<file path="src/rtl/approx_mul_pipe.sv">
// rtl/approx_mul_pipe.sv - pipelined quadrant approximate multiplier with runtime approximation control
//
// Purpose: splits each W-bit operand into H=W/2 halves, forms the four HxH
// sub-products, truncates each by its own level, then sums them with either
// an exact adder or an adder whose low ADD_CUT bits are combined by OR.
// Every result is compared against the exact product; mismatches delivered
// downstream are tallied in a saturating counter.
//
// Ports:
//   clk, rst_n           rising-edge clock, synchronous active-low reset
//   in_valid/in_ready    operand stream handshake (in_ready = pipeline enable)
//   in_a, in_b           unsigned operands
//   in_lvl               quadrant levels {HH,HL,LH,LL}, HH in the MSBs
//   in_add_ex            1 = exact final adder, 0 = OR-low-bits adder
//   out_valid/out_ready  result stream handshake
//   out_prod             approximate product
//   out_err              out_prod differs from the exact product
//   err_cnt              saturating count of delivered results with out_err=1
//   cnt_clr              synchronous clear of err_cnt (wins over increment)
module approx_mul_pipe #(
    parameter int W       = 8,
    parameter int ADD_CUT = 8,
    parameter int CNTW    = 16,
    localparam int H      = W / 2,
    localparam int LVLW   = $clog2(H + 1)
) (
    input  logic              clk,
    input  logic              rst_n,
    input  logic              in_valid,
    output logic              in_ready,
    input  logic [W-1:0]      in_a,
    input  logic [W-1:0]      in_b,
    input  logic [4*LVLW-1:0] in_lvl,
    input  logic              in_add_ex,
    output logic              out_valid,
    input  logic              out_ready,
    output logic [2*W-1:0]    out_prod,
    output logic              out_err,
    output logic [CNTW-1:0]   err_cnt,
    input  logic              cnt_clr
);

    // Bits at or above ADD_CUT take part in the carry-propagating sum in
    // inexact mode; shifting by the full width yields 0, so ADD_CUT=2W
    // turns the whole result into an OR.
    localparam logic [2*W-1:0] HI_MASK = {(2*W){1'b1}} << ADD_CUT;

    // One enable for the whole pipe: a stalled output freezes every stage,
    // bubbles included.
    logic en;
    assign en       = !out_valid || out_ready;
    assign in_ready = en;

    // Clamp the level to H and clear that many low bits of a sub-product.
    function automatic logic [2*H-1:0] trim(input logic [2*H-1:0] p,
                                            input logic [LVLW-1:0] l);
        logic [LVLW-1:0] lc;
        lc = (l > LVLW'(H)) ? LVLW'(H) : l;
        return p & ({(2*H){1'b1}} << lc);
    endfunction

    // Stage 1: operands and control
    logic              s1_v;
    logic [W-1:0]      s1_a, s1_b;
    logic [4*LVLW-1:0] s1_lvl;
    logic              s1_ex;

    // Stage 2: aligned, truncated partial products
    logic              s2_v;
    logic [2*W-1:0]    s2_phh, s2_phl, s2_plh, s2_pll;
    logic [W-1:0]      s2_a, s2_b;
    logic              s2_ex;

    logic [H-1:0]   ah, al, bh, bl;
    logic [2*H-1:0] hh, hl, lh, ll;

    assign ah = s1_a[W-1:H];
    assign al = s1_a[H-1:0];
    assign bh = s1_b[W-1:H];
    assign bl = s1_b[H-1:0];

    assign hh = trim((2*H)'(ah) * (2*H)'(bh), s1_lvl[4*LVLW-1:3*LVLW]);
    assign hl = trim((2*H)'(ah) * (2*H)'(bl), s1_lvl[3*LVLW-1:2*LVLW]);
    assign lh = trim((2*H)'(al) * (2*H)'(bh), s1_lvl[2*LVLW-1:LVLW]);
    assign ll = trim((2*H)'(al) * (2*H)'(bl), s1_lvl[LVLW-1:0]);

    // Stage 3 combinational: final adder and exact reference
    logic [2*W-1:0] sum_ex, sum_hi, or_lo, prod, exact;

    assign sum_ex = s2_phh + s2_phl + s2_plh + s2_pll;
    // High-part addends have zero low bits, so no carry can come up from
    // the OR-combined region.
    assign sum_hi = (s2_phh & HI_MASK) + (s2_phl & HI_MASK)
                  + (s2_plh & HI_MASK) + (s2_pll & HI_MASK);
    assign or_lo  = (s2_phh | s2_phl | s2_plh | s2_pll) & ~HI_MASK;
    assign prod   = s2_ex ? sum_ex : (sum_hi | or_lo);
    assign exact  = (2*W)'(s2_a) * (2*W)'(s2_b);

    always_ff @(posedge clk) begin
        if (!rst_n) begin
            s1_v      <= 1'b0;
            s1_a      <= '0;
            s1_b      <= '0;
            s1_lvl    <= '0;
            s1_ex     <= 1'b0;
            s2_v      <= 1'b0;
            s2_phh    <= '0;
            s2_phl    <= '0;
            s2_plh    <= '0;
            s2_pll    <= '0;
            s2_a      <= '0;
            s2_b      <= '0;
            s2_ex     <= 1'b0;
            out_valid <= 1'b0;
            out_prod  <= '0;
            out_err   <= 1'b0;
        end else if (en) begin
            s1_v      <= in_valid;
            s1_a      <= in_a;
            s1_b      <= in_b;
            s1_lvl    <= in_lvl;
            s1_ex     <= in_add_ex;
            s2_v      <= s1_v;
            s2_phh    <= {hh, W'(0)};
            s2_phl    <= (2*W)'(hl) << H;
            s2_plh    <= (2*W)'(lh) << H;
            s2_pll    <= (2*W)'(ll);
            s2_a      <= s1_a;
            s2_b      <= s1_b;
            s2_ex     <= s1_ex;
            out_valid <= s2_v;
            out_prod  <= prod;
            out_err   <= (prod != exact);
        end
    end

    always_ff @(posedge clk) begin
        if (!rst_n || cnt_clr) begin
            err_cnt <= '0;
        end else if (out_valid && out_ready && out_err && (err_cnt != {CNTW{1'b1}})) begin
            err_cnt <= err_cnt + 1'b1;
        end
    end

endmodule
</file>
<file path="config.mk">
export PLATFORM = asap7
export DESIGN_NAME = approx_mul_pipe
export DESIGN_NICKNAME = d
export VERILOG_FILES = /design/src/rtl/approx_mul_pipe.sv
export SDC_FILE = /design/constraint.sdc
export NUM_CORES = 1
export LEC_CHECK = 0
export BUFFER_PORTS_ARGS = -buffer_cell BUFx2_ASAP7_75t_R
export CORE_ASPECT_RATIO = 1.75
export CORE_MARGIN = 1
export CORE_UTILIZATION = 39
export CORNER = BC
export CTS_CLUSTER_DIAMETER = 25
export CTS_CLUSTER_SIZE = 8
export DETAILED_ROUTE_END_ITERATION = 6
export SLEW_MARGIN = 20
export SYNTH_ARGS = -nofsm -noshare
export SYNTH_HDL_FRONTEND = slang
export SYNTH_SLANG_ARGS = --single-unit
</file>
<file path="constraint.sdc">
# times in ps, capacitances in fF
create_clock -name clk -period 690 [get_ports clk]
set_input_delay 69 -clock clk [delete_from_list [all_inputs] [get_ports clk]]
set_output_delay 69 -clock clk [all_outputs]
set_load 0.5 [all_outputs]
</file>
# After elaboration in Yosys (flattened, before gate mapping)
# Index checks and enable logic that the tools add are counted.
# W data, S select, Z words.
totals:
  register_bits: 114
  ramBits: 0
  memories: 0
  in_bits: 34
  elab_cells: 58
  latch_bits: 0
  mem_bits_ro: 0
classes:
  shifts: 4
  bitwise_logic: 8
  mul: 5
  eq_ne: 2
  n_mux: 5
  add_sub_neg: 6
  order_cmp: 4
  div_mod_pow: 0
  n_reduce_logical: 7
ops:
  columns: ["cell", "n"]
  rows:
  - ["$add A16 B12 Y16", 4]
  - ["$and A8 B8 Y8", 4]
  - ["$mul A4 B4 Y8", 4]
  - ["$shl A8 B3 Y8 const A", 4]
  - ["$add A16 B1 Y16 const B", 1]
  - ["$add A16 B8 Y16", 1]
  - ["$mul A8 B8 Y16", 1]
  - ["$mux W16", 1]
  - ["$ne A16 B16 Y1", 1]
  - ["$ne A16 B16 Y1 const B", 1]
  - ["$or A16 B8 Y16", 1]
  - ["$or A8 B8 Y8", 2]
  - ["$gt A3 B3 Y1 const B", 4]
  - ["$mux W3", 4]
  - ["$or A1 B8 Y8 const A", 1]
  - ["$logic_and A1 B1 Y1", 3]
  - ["$logic_not A1 Y1", 2]
  - ["$logic_or A1 B1 Y1", 2]

# Depth between registers and ports, before layout
# Gate-level depths: netlist of run 1.
logic_depth:
  ltp_word: 6
  mapped_depth: 19
  mapped_depth_nobuf: 19

# Worst setup path after synthesis of run 1
# No wires, ideal clock.
synth_timing:
  path_type: "flip-flop to flip-flop"
  start: "register s2_a[7]"
  end: "register out_err"
  path_slack_ps: 165.2
  stages_incl_launch_ff: 19
  synth_period_minus_slack_ps: 524.8
  path_buffers: 1
  required_time_ps: 683.0
  arrival_ps: 517.8
  path_cell_list: "DFFHQNx1 > BUFx2 > NOR2x1 > FAx1 > INVx1 > FAx1 > INVx1 > FAx1 > INVx1 > FAx1 > OA211x2 > AO21x1 > OR2x6 > OR4x2 > AND5x2 > XNOR2x1 > OR4x1 > OR5x1 > OA21x2"
synth_between:
  elab_chain_len: 2
synth_lines:
  columns: ["element", "line_no", "source"]
  rows:
  - ["start: declaration", "71", "logic [W-1:0] s2_a, s2_b;"]
  - ["start signal: assignment", "111", "s2_a <= '0;"]
  - ["start signal: assignment", "128", "s2_a <= s1_a;"]
  - ["$mul A8 B8 Y16", "97", "assign exact = (2*W)'(s2_a) * (2*W)'(s2_b);"]
  - ["$ne A16 B16 Y1", "133", "out_err <= (prod != exact);"]
  - ["end signal: assignment", "133", null]
  - ["end: declaration", "38", "output logic out_err,"]
# Every way passes these cells.
# A chain may end at the register's enable or synchronous reset.

# Worst setup path in the final report of run 1
layout_timing:
  start: "register s2_a[1]"
  end: "register out_err"
# Same word-level chain as after synthesis.

==> run_results.csv, run 1 <==
group,metric,value,unit
timing,maxSlewViolCount,0,
clocking,cts_resized,0,
synthesis,synthFlopType,"DFFHQNx1",
min_path,hp-class,"input port to flop",
grt,grt_pass1_wl,4327,microns
clocking,ctsLongestPathBuffers,2,
finish,nFillCells,1729,
timing,hold_violations,0,
floorplan,initial_core_util,39.55,%
timing,relSlewSlack,33.99,%
routing,m2_length,992,microns
clocking,cts.clk_slew.worst_paths,10,ps
power_and_ir_drop,p_leak,0.1059,uW
finish,finish.utilization,43.22,%
clocking,clock_latency,61,ps
synthesis,syn_avg_cell_area,0.1222,sq um
timing,period_share,83.41,%
grt,gr-usage-m4,1.708,%
clocking,numCtsBuffers,17,
grt,use_m2,15.34,%
setup_path,crit_fanout,13,
grt,grt_pass1_vias,8581,
placement,hpwlAfterDp,2135,microns
timing,grt_setup_unrepaired,"no",
floorplan,rows,91,
routing,drc,0,
routing,drt_iter0_drc,232,
clocking,root_buffer,"BUFx8",
finish,layout_commonest_cell,"INVx1",
power_and_ir_drop,vdd_drop_max,2.351,mV
routing,ant_nets,0,
power_and_ir_drop,clock_power_share,49.0,%
clocking,postCtsHoldBufs,0,
power_and_ir_drop,p_sw,226.7,uW
timing,setup_viol,0,
synthesis,async_flop_share,0,%
routing,wl_m4,127,microns
timing,hold_slack,28.57,ps
grt,grt_use_m3,18.01,%
synthesis,ys_warn_count,1,
flow_run,drv_cap,0,
timing,post-route-min-period,575.5,ps
timing,tightest_slew,211.2,ps
clocking,cts_tree,"built",
timing,tns,0,ps
routing,via_count,8925,
power_and_ir_drop,p_comb_share,17.8,%
timing,clock.fmax,1737,MHz
grt,grt_max_degree,115,
clocking,clock-sinks,114,
floorplan,io_pins,69,
finish,drive_gt1_share,40.59,%
setup_path,setup.worst_path.class,"flop to flop",
clocking,htreeDepth,4,
setup_path,crit_required,742,ps
placement,gp_congestion,0.5330,
power_and_ir_drop,p_sw_share,25.52,%
floorplan,fp.coreArea,347.6,sq um
finish,area_delta_synth_final,9.279,%
grt,busiest_layer,"M3",
floorplan,die_x,16.19,microns
grt,track_usage,7.645,%
setup_path,end_kind,"flop",
placement,port_buffers,68,
synthesis,synth_seq_area_share,24.18,%
synthesis,syn_area,137.5,sq um
synthesis,ys_types,43,
floorplan,fp.dieArea,434.6,sq um
finish,final_cell_mix,"154 x INVx1, 117 x NOR2x1, 114 x DFFHQNx1",
setup_path,startpoint_type,"flop",
floorplan,die_h,26.84,microns
routing,m3WireLength,1555,microns
routing,wl,2711,microns
synthesis,ys_ff_latch,114,
power_and_ir_drop,internal_power,661.6,uW
synthesis,synth_cells,1125,
finish,diodes,0,
power_and_ir_drop,p_seq_share,33.2,%
synthesis,syn_nets,1224,
power_and_ir_drop,power_density,5913,mW/mm^2
timing,skew,6.753,ps
routing,wl_per_cell,2.031,microns
finish,nNetsFinal,1240,
outcome,status,"completed",
grt,gr-total-overflow,0,
clocking,post_cts.repair.setup_buffers,0,
routing,via_per_inst,6.685,
routing,drt_pass1_iterations,4,
setup_path,arrival,627,ps
## worst max-delay path, cell delays in order, from the launching register on
cell	delay, ps
DFFHQNx1	73
NOR2x1	23
XNOR2x2	25
XNOR2x2	27
FAx1	29
INVx1	15
FAx1	31
INVx1	15
FAx1	94
OA211x2	55
AO21x1	18
OR2x6	20
OR4x2	32
AND5x2	23
XNOR2x1	15
OR4x1	22
OR5x1	31
OA21x2	17
## state kept, by name, summed over array words and instances (netlist names)
name	cells
s2_v	1
s1_v	1
s2_b	8
s1_a	8
s2_phh	8
out_err	1
s2_pll	8
err_cnt	16
s1_b	8
s2_plh	8
out_prod	16
out_valid	1
s2_ex	1
s2_phl	8
s2_a	8
s1_ex	1
s1_lvl	12
## stage by stage
stage | std cells | total power (uW) | worst slack, ps | cell area, sq um
after floorplan | 1125 | 439.4 | 165.2 | 137.5
after global placement | 1304 | 458.3 | 121.9 | 142.5
after detailed placement | 1304 | 459.3 | 115.6 | 142.5
after CTS | 1335 | 892.2 | 112.8 | 150.2
after global routing | 1335 | 909.1 | 93.17 | 150.2
final | 1335 | 888.4 | 114.5 | 150.2
## final cells by class
type / instances / area (sq um) / share of cell area (%)
multi-input combinational: 778 / 91.64 / 60.99
sequential: 114 / 33.24 / 22.13
clock buffer: 26 / 7.334 / 4.881
inverter: 157 / 6.911 / 4.600
timing repair buffer: 73 / 5.453 / 3.629
tap: 182 / 5.307 / 3.532
clock inverter: 5 / 0.3645 / 0.2426
## final timing paths
| kind | start | end | slack [ps] | cells after the start |
|---|---|---|---|---|
| worst min-delay path | in_a[0] | s1_a[0] | 29 | 2 |
| worst max-delay path | s2_a[1] | out_err | 114 | 17 |
| worst max register to register | s2_a[1] | out_err | 114 | 17 |
| worst min register to register | err_cnt[15] | err_cnt[15] | 39 | 1 |
## kinds of logic (layout without fill, tap and decap cells)
logic type	count (synthesis)	after routing	share of synthesized area [%]
simple gates	399	399	26.50
buf+inv	233	261	9.215
compound gates	182	182	15.44
flops	114	114	24.18
xor+xnor	112	112	13.11
fa+ha+maj	85	85	11.56
## Yosys cell counts (2+ instances only)
| cell type | n | area share, % |
|---|---|---|
| INVx2 | 2 | 0.085 |
| BUFx6f | 3 | 0.32 |
| OR5x1 | 9 | 0.76 |
| XNOR2x1 | 4 | 0.51 |
| XNOR2x2 | 79 | 9.2 |
| NOR2x1 | 118 | 7.5 |
| AO21x1 | 23 | 1.5 |
| XOR2x2 | 29 | 3.4 |
| FAx1 | 65 | 9.7 |
| AND4x1 | 10 | 0.74 |
| OR4x1 | 16 | 1.2 |
| AO32x1 | 4 | 0.34 |
| OAI21x1 | 13 | 1.1 |
| OR2x2 | 58 | 3.7 |
| AOI211x1 | 4 | 0.51 |
| OA31x2 | 2 | 0.32 |
| OA211x2 | 95 | 8.1 |
| OR3x4 | 2 | 0.19 |
| AO221x1 | 6 | 0.64 |
| AND2x2 | 47 | 3.0 |
| AND3x1 | 24 | 1.5 |
| BUFx2 | 72 | 3.8 |
| AND5x1 | 4 | 0.34 |
| OA21x2 | 21 | 1.6 |
| DFFHQNx1 | 114 | 24 |
| INVx1 | 155 | 4.9 |
| MAJx2 | 20 | 1.9 |
| NAND2x1 | 69 | 4.4 |
| AOI21x1 | 7 | 0.59 |
| NAND3x1 | 4 | 0.47 |
| OR3x1 | 34 | 2.2 |
## power by group through the flow
stage / Combinational (uW) / Clock (uW) / Sequential (uW)
after floorplan: 157 / 0 / 282
after global placement: 157 / 0 / 301
after detailed placement: 158 / 0 / 301
after CTS: 158 / 439 / 295
after global routing: 165 / 448 / 296
final: 158 / 436 / 295
## layer usage
metal / vias to the layer above / share of wire (%)
M1: 3544 / -
M3: 257 / 57
M7: - / 0
M2: 5094 / 37
M5: 0 / 1.3
M6: 0 / 0
M4: 30 / 4.7
(Power assumes the default switching activity.)
==> run 2, diff against run 1 <==
==> constraint.sdc (replaced) <==
# times in ps, capacitances in fF
create_clock -name clk -period 540 [get_ports clk]
set_input_delay 54 -clock clk [delete_from_list [all_inputs] [get_ports clk]]
set_output_delay 54 -clock clk [all_outputs]
set_load 0.5 [all_outputs]
==> run 2 against run 1 <==
  * Clock skew decreased by 2.2 ps
  * Critical path depth decreased by 1
  * Global-route usage increased by 0.11 points
  * Largest cell class unchanged
==> run_results.csv, run 2 (synthesis results as in run 1) <==
group,metric,value,unit
power_and_ir_drop,power_density,7417,mW/mm^2
grt,grt_max_degree,115,
finish,post-route-cell-area,152.5,sq um
clocking,clock_latency,59,ps
grt,use_m2,15.30,%
timing,setup_viol,0,
outcome,status,"completed",
routing,via_per_inst,6.627,
setup_path,crit_chain,"INVx1 > FAx1 > MAJx2 > OA21x2 > MAJx2 > MAJx2 > INVx1 > FAx1 > XOR2x2 > XNOR2x2 > XNOR2x2 > AND4x1 > AO221x1 > OR5x1 > OR5x1 > OA21x2",
timing,post-route-min-period,519.0,ps
grt,gr-total-overflow,0,
finish,layout_commonest_cell,"INVx1",
grt,track_usage,7.760,%
routing,drt_pass1_iterations,4,
timing,tightest_slew,240.5,ps
floorplan,die_x,16.19,microns
min_path,worstHoldEndpoint,"s1_lvl[3]",
setup_path,ff2ff_path_depth,16,
finish,drive_gt1_share,41.90,%
setup_path,r2r-end,"out_err",
routing,wl,2722,microns
floorplan,fp.dieArea,434.6,sq um
setup_path,path_buf_inv,2,
placement,dpl_cell_area,144.7,sq um
clocking,clock-sinks,114,
setup_path,setup.worst_path.class,"flop to flop",
timing,grt_setup_unrepaired,"no",
clocking,cts.clk_slew.worst_paths,9,ps
setup_path,startpoint_type,"flop",
floorplan,fp.coreArea,347.6,sq um
setup_path,crit_required,592,ps
clocking,cts_resized,0,
floorplan,io_pins,69,
setup_path,worstReg2RegStart,"s2_phh[8]",
timing,maxSlewViolCount,0,
timing,skew,4.515,ps
timing,period_share,96.12,%
finish,reg.largest.list,"err_cnt x16, out_prod x16, s1_lvl x12",
finish,final_cell_mix,"154 x INVx1, 117 x NOR2x1, 114 x DFFHQNx1",
setup_path,critPathSlowestCell,"FAx1",
routing,ant_nets,0,
routing,drt_iter0_drc,203,
placement,gp_congestion,0.5301,
flow_run,drv_cap,0,
setup_path,slowest_delay,125,ps
min_path,hold_depth,2,
routing,drc,0,
grt,busiest_layer,"M3",
finish,area_delta_synth_final,10.91,%
grt,gr-usage-m4,1.781,%
routing,via_count,9019,
clocking,htreeDepth,4,
floorplan,die_h,26.84,microns
clocking,numCtsBuffers,17,
timing,clock.fmax,1927,MHz
finish,diodes,0,
floorplan,initial_core_util,39.55,%
setup_path,crit_fanout,11,
clocking,cts_tree,"built",
min_path,hp-start,"in_lvl[3]",
grt,grt_use_m3,17.94,%
setup_path,arrival,571,ps
placement,hpwlAfterDp,2186,microns
routing,wl_per_cell,2.000,microns
floorplan,rows,91,
power_and_ir_drop,p_leak,0.1091,uW
clocking,root_buffer,"BUFx8",
finish,nNetsFinal,1268,
power_and_ir_drop,vdd_drop_max,3.296,mV
setup_path,r2r_setup_slack,21,ps
timing,hold_violations,0,
setup_path,cp_top_family,"adder cells",
timing,relSlewSlack,24.86,%
setup_path,cp_common_cell,"MAJx2",
setup_path,end_kind,"flop",
grt,grt_pass1_wl,4312,microns
clocking,ctsLongestPathBuffers,2,
timing,tns,0,ps
grt,grt_pass1_vias,8517,
placement,port_buffers,68,
min_path,hp-class,"input port to flop",
run 2: cell types whose count changed in the layout (fill, tap and decap cells not counted), sizes merged:
cell / delta
BUF: +26
run 2: layer usage:
layer	share of wire (%)	wire [microns]	vias to the layer above
M7	0	0	-
M6	0	0	0
M5	2.2	59	0
M4	5.5	151	44
M3	57	1538	342
M2	36	973	5036
M1	-	-	3597
run 2: cell type report:
cell class / count / area, sq um
clock buffer: 24 / 7.071
fill: 1777 / 195.1
clock inverter: 5 / 0.4228
sequential: 114 / 33.24
multi-input combinational: 778 / 91.64
tap: 182 / 5.307
inverter: 157 / 6.911
timing repair buffer: 101 / 7.902
run 2: metrics by stage:
stage | hold WS [ps] | worst slack, ps | std cells | utilization [%] | power, uW
after floorplan | 36.75 | 15.23 | 1125 | - | 561.4
after detailed placement | 39.00 | 14.41 | 1329 | 41.64 | 593.7
after CTS | 12.27 | 9.041 | 1358 | 43.79 | 1136
after global routing | 11.44 | 3.469 | 1361 | 43.87 | 1158
after global placement | 38.19 | 18.07 | 1329 | 41.64 | 592.6
final | 15.00 | 20.95 | 1361 | 43.87 | 1131
run 2: worst max-delay path by stage:
stage | startpoint | to | slack, ps | depth (start not counted)
2_1_floorplan | s2_a[7] | out_err | 15 | 18
3_3_place_gp | s2_a[1] | out_err | 18 | 17
3_5_place_dp | s2_a[1] | out_err | 14 | 17
4_1_cts | s2_b[2] | out_err | 9 | 17
5_1_grt | s2_phh[8] | out_err | 3 | 16
6_report | s2_phh[8] | out_err | 21 | 16
run 2: timing repair:
| item | in CTS | in global routing |
|---|---|---|
| setup endpoints to repair | 0 | 1 |
| setup buffers | 0 | 3 |
| hold buffers | 0 | 0 |
run 2: where the power goes:
| part | switching, uW | total, uW | internal, uW |
|---|---|---|---|
| logic | 103 | 220 | 117 |
| registers | 24.3 | 366 | 342 |
| clock network | 165 | 545 | 380 |
| total | 292 | 1130 | 839 |
==> run 3, diff against run 2 <==
--- a/config.mk
+++ b/config.mk
@@ -5,7 +5,8 @@
 export SDC_FILE = /design/constraint.sdc
 export NUM_CORES = 1
 export LEC_CHECK = 0
-export BUFFER_PORTS_ARGS = -buffer_cell BUFx2_ASAP7_75t_R
+export ABC_AREA = 1
+export BUFFER_PORTS_ARGS = -buffer_cell BUFx4_ASAP7_75t_R
 export CORE_ASPECT_RATIO = 1.75
 export CORE_MARGIN = 1
 export CORE_UTILIZATION = 39
==> run 3 against run 2 <==
  * Synthesized cell count increased by 5.2%
  * Non-clock buffer count down 26
  * Fmax up 5.6%
  * Critical path type unchanged
  * Area after synthesis increased by 1.6%
  * Sequential power grew 1%
  * Largest power group unchanged
==> run_results.csv, run 3 <==
group,metric,value,unit
synthesis,yosys-top-cells-area,"DFFHQNx1 24%, NOR2x1 9.9%, XOR2x2 9.5%",
floorplan,initial_core_util,39.43,%
routing,drt_iter0_drc,156,
floorplan,die_x,16.30,microns
synthesis,ys_ff_latch,114,
clocking,post_cts.repair.setup_buffers,0,
setup_path,setup.worst_path.class,"flop to flop",
timing,tightest_slew,215.7,ps
routing,drt_pass1_iterations,3,
synthesis,synth_most_common_cell,"INVx1",
clocking,htreeDepth,4,
flow_run,drv_cap,0,
synthesis,synth_commonest_cells,"203 x INVx1, 158 x NOR2x1, 114 x DFFHQNx1",
clocking,numCtsBuffers,17,
synthesis,ys_warn_count,1,
synthesis,syn_avg_cell_area,0.1179,sq um
timing,clock.fmax,2035,MHz
timing,period_share,90.99,%
synthesis,async_flop_share,0,%
routing,ant_nets,0,
finish,fin_cells,1411,
routing,wl_m4,125,microns
clocking,root_buffer,"BUFx8",
clocking,cts_resized,0,
finish,area_delta_synth_final,11.05,%
finish,reg.largest.list,"err_cnt x16, out_prod x16, s1_lvl x12",
setup_path,ff2ff_path_depth,20,
finish,diodes,0,
clocking,clock_latency,62,ps
power_and_ir_drop,p_leak,0.1036,uW
setup_path,startpoint_type,"flop",
finish,final_cell_mix,"202 x INVx1, 157 x NOR2x1, 114 x DFFHQNx1",
placement,gp_congestion,0.5396,
routing,via_per_inst,6.416,
routing,wl,2822,microns
grt,grt_max_degree,103,
power_and_ir_drop,power_density,7155,mW/mm^2
finish,drive_gt1_share,30.97,%
timing,post-route-min-period,491.4,ps
synthesis,syn_area,139.6,sq um
finish,layout_commonest_cell,"INVx1",
floorplan,fp.dieArea,440.7,sq um
finish,nNetsFinal,1314,
synthesis,synth_top_area_cell,"DFFHQNx1",
setup_path,arrival,535,ps
synthesis,synth_cells,1184,
floorplan,io_pins,69,
placement,preCtsSetupSlack,53.96,ps
timing,maxSlewViolCount,0,
synthesis,ys_types,39,
timing,skew,6.761,ps
floorplan,die_h,27.03,microns
floorplan,fp.coreArea,354.1,sq um
routing,m3WireLength,1744,microns
outcome,status,"completed",
grt,grt_pass1_wl,4491,microns
placement,hpwlAfterDp,2319,microns
clocking,ctsLongestPathBuffers,2,
synthesis,syn_nets,1283,
timing,setup_viol,0,
timing,relSlewSlack,32.58,%
floorplan,rows,92,
grt,track_usage,8.117,%
setup_path,crit_fanout,11,
setup_path,end_kind,"flop",
clocking,cts_tree,"built",
routing,m2_length,904,microns
setup_path,crit_required,583,ps
routing,via_count,9053,
clocking,clock-sinks,114,
min_path,hold_depth,2,
synthesis,synthFlopType,"DFFHQNx1",
finish,nFillCells,1845,
routing,drc,0,
placement,placedCellCount,1380,
clocking,cts.clk_slew.worst_paths,11,ps
clocking,postCtsHoldBufs,0,
timing,hold_violations,0,
synthesis,synth_seq_area_share,23.81,%
timing,worst_slack,48.64,ps
timing,grt_setup_unrepaired,"no",
routing,wl_per_cell,2.000,microns
synthesis,yosys.area.top_type_share,23.81,%
grt,grt_pass1_vias,9027,
grt,gr-total-overflow,0,
power_and_ir_drop,vdd_drop_max,3.160,mV
placement,port_buffers,68,
timing,tns,0,ps
min_path,hp-class,"input port to flop",
-- run 3: cells by family (layout without fill, tap and decap cells) --
logic type / after synthesis / in the layout / share of synthesized area (%)
AOI/OAI and AO/OA: 296 / 296 / 22.87
xor gates and xnor gates: 94 / 94 / 10.80
and+or+nand+nor: 343 / 343 / 22.85
DFF: 114 / 114 / 23.81
buffers and inverters: 270 / 313 / 9.993
adders and majority gates: 67 / 67 / 9.690
-- run 3: path summary, 6_finish.rpt --
path / start / endpoint / slack, ps
setup / recovery: s2_a[1] / out_err / 49
hold / removal: in_lvl[6] / s1_lvl[6] / 18
setup reg to reg: s2_a[1] / out_err / 49
hold reg to reg: err_cnt[3] / err_cnt[3] / 36
-- run 3: final cells by class --
class | instances | area, sq um | share of cell area (%)
Tap cell | 184 | 5.365 | 3.460
Clock inverter | 9 | 0.8456 | 0.5454
Inverter | 207 | 9.215 | 5.943
Sequential cell | 114 | 33.24 | 21.44
Multi-Input combinational cell | 800 | 92.50 | 59.65
Timing Repair Buffer | 75 | 7.611 | 4.908
Clock buffer | 22 | 6.284 | 4.053
-- run 3: metal layers --
layer | vias to the layer above | share of wire (%) | track usage (%)
M6 | 0 | 0 | 0
M4 | 39 | 4.4 | 1.912
M7 | - | 0 | 0
M5 | 0 | 1.7 | 1.744
M3 | 251 | 62 | 20.58
M1 | 3638 | - | -
M2 | 5125 | 32 | 14.24
-- run 3: per-stage QoR --
| stage | hold slack [ps] | instance area (sq um) | utilization, % | power [uW] |
|---|---|---|---|---|
| 2_1_floorplan | 34.56 | 139.6 | - | 564.1 |
| 3_3_place_gp | 35.87 | 147.9 | 41.77 | 596.4 |
| 3_5_place_dp | 36.09 | 147.9 | 41.77 | 597.4 |
| 4_1_cts | 12.69 | 155.1 | 43.79 | 1119 |
| 5_1_grt | 14.77 | 155.1 | 43.79 | 1140 |
| 6_report | 17.94 | 155.1 | 43.79 | 1109 |
-- run 3: worst max-delay path, cell delays in order, from the launching register on --
cell,delay (ps)
DFFHQNx1,72
NOR2x1,24
XOR2x2,30
AO32x1,23
FAx1,31
INVx1,13
FAx1,30
INVx1,14
FAx1,46
NOR2x1,26
INVx1,12
NAND2x1,14
NOR2x1,12
OAI21x1,12
OAI21x1,15
XNOR2x2,27
XOR2x2,24
NOR2x1,10
NAND3x1,14
OAI21x1,9
AOI21x1,10
-- run 3: report_power, final --
part,leakage [uW],internal [uW],switching [uW],total (uW)
Combinational,0.0782,106,110,217
Clock,0.00693,342,179,522
Sequential,0.0185,342,28.5,371
Total,0.104,791,318,1110
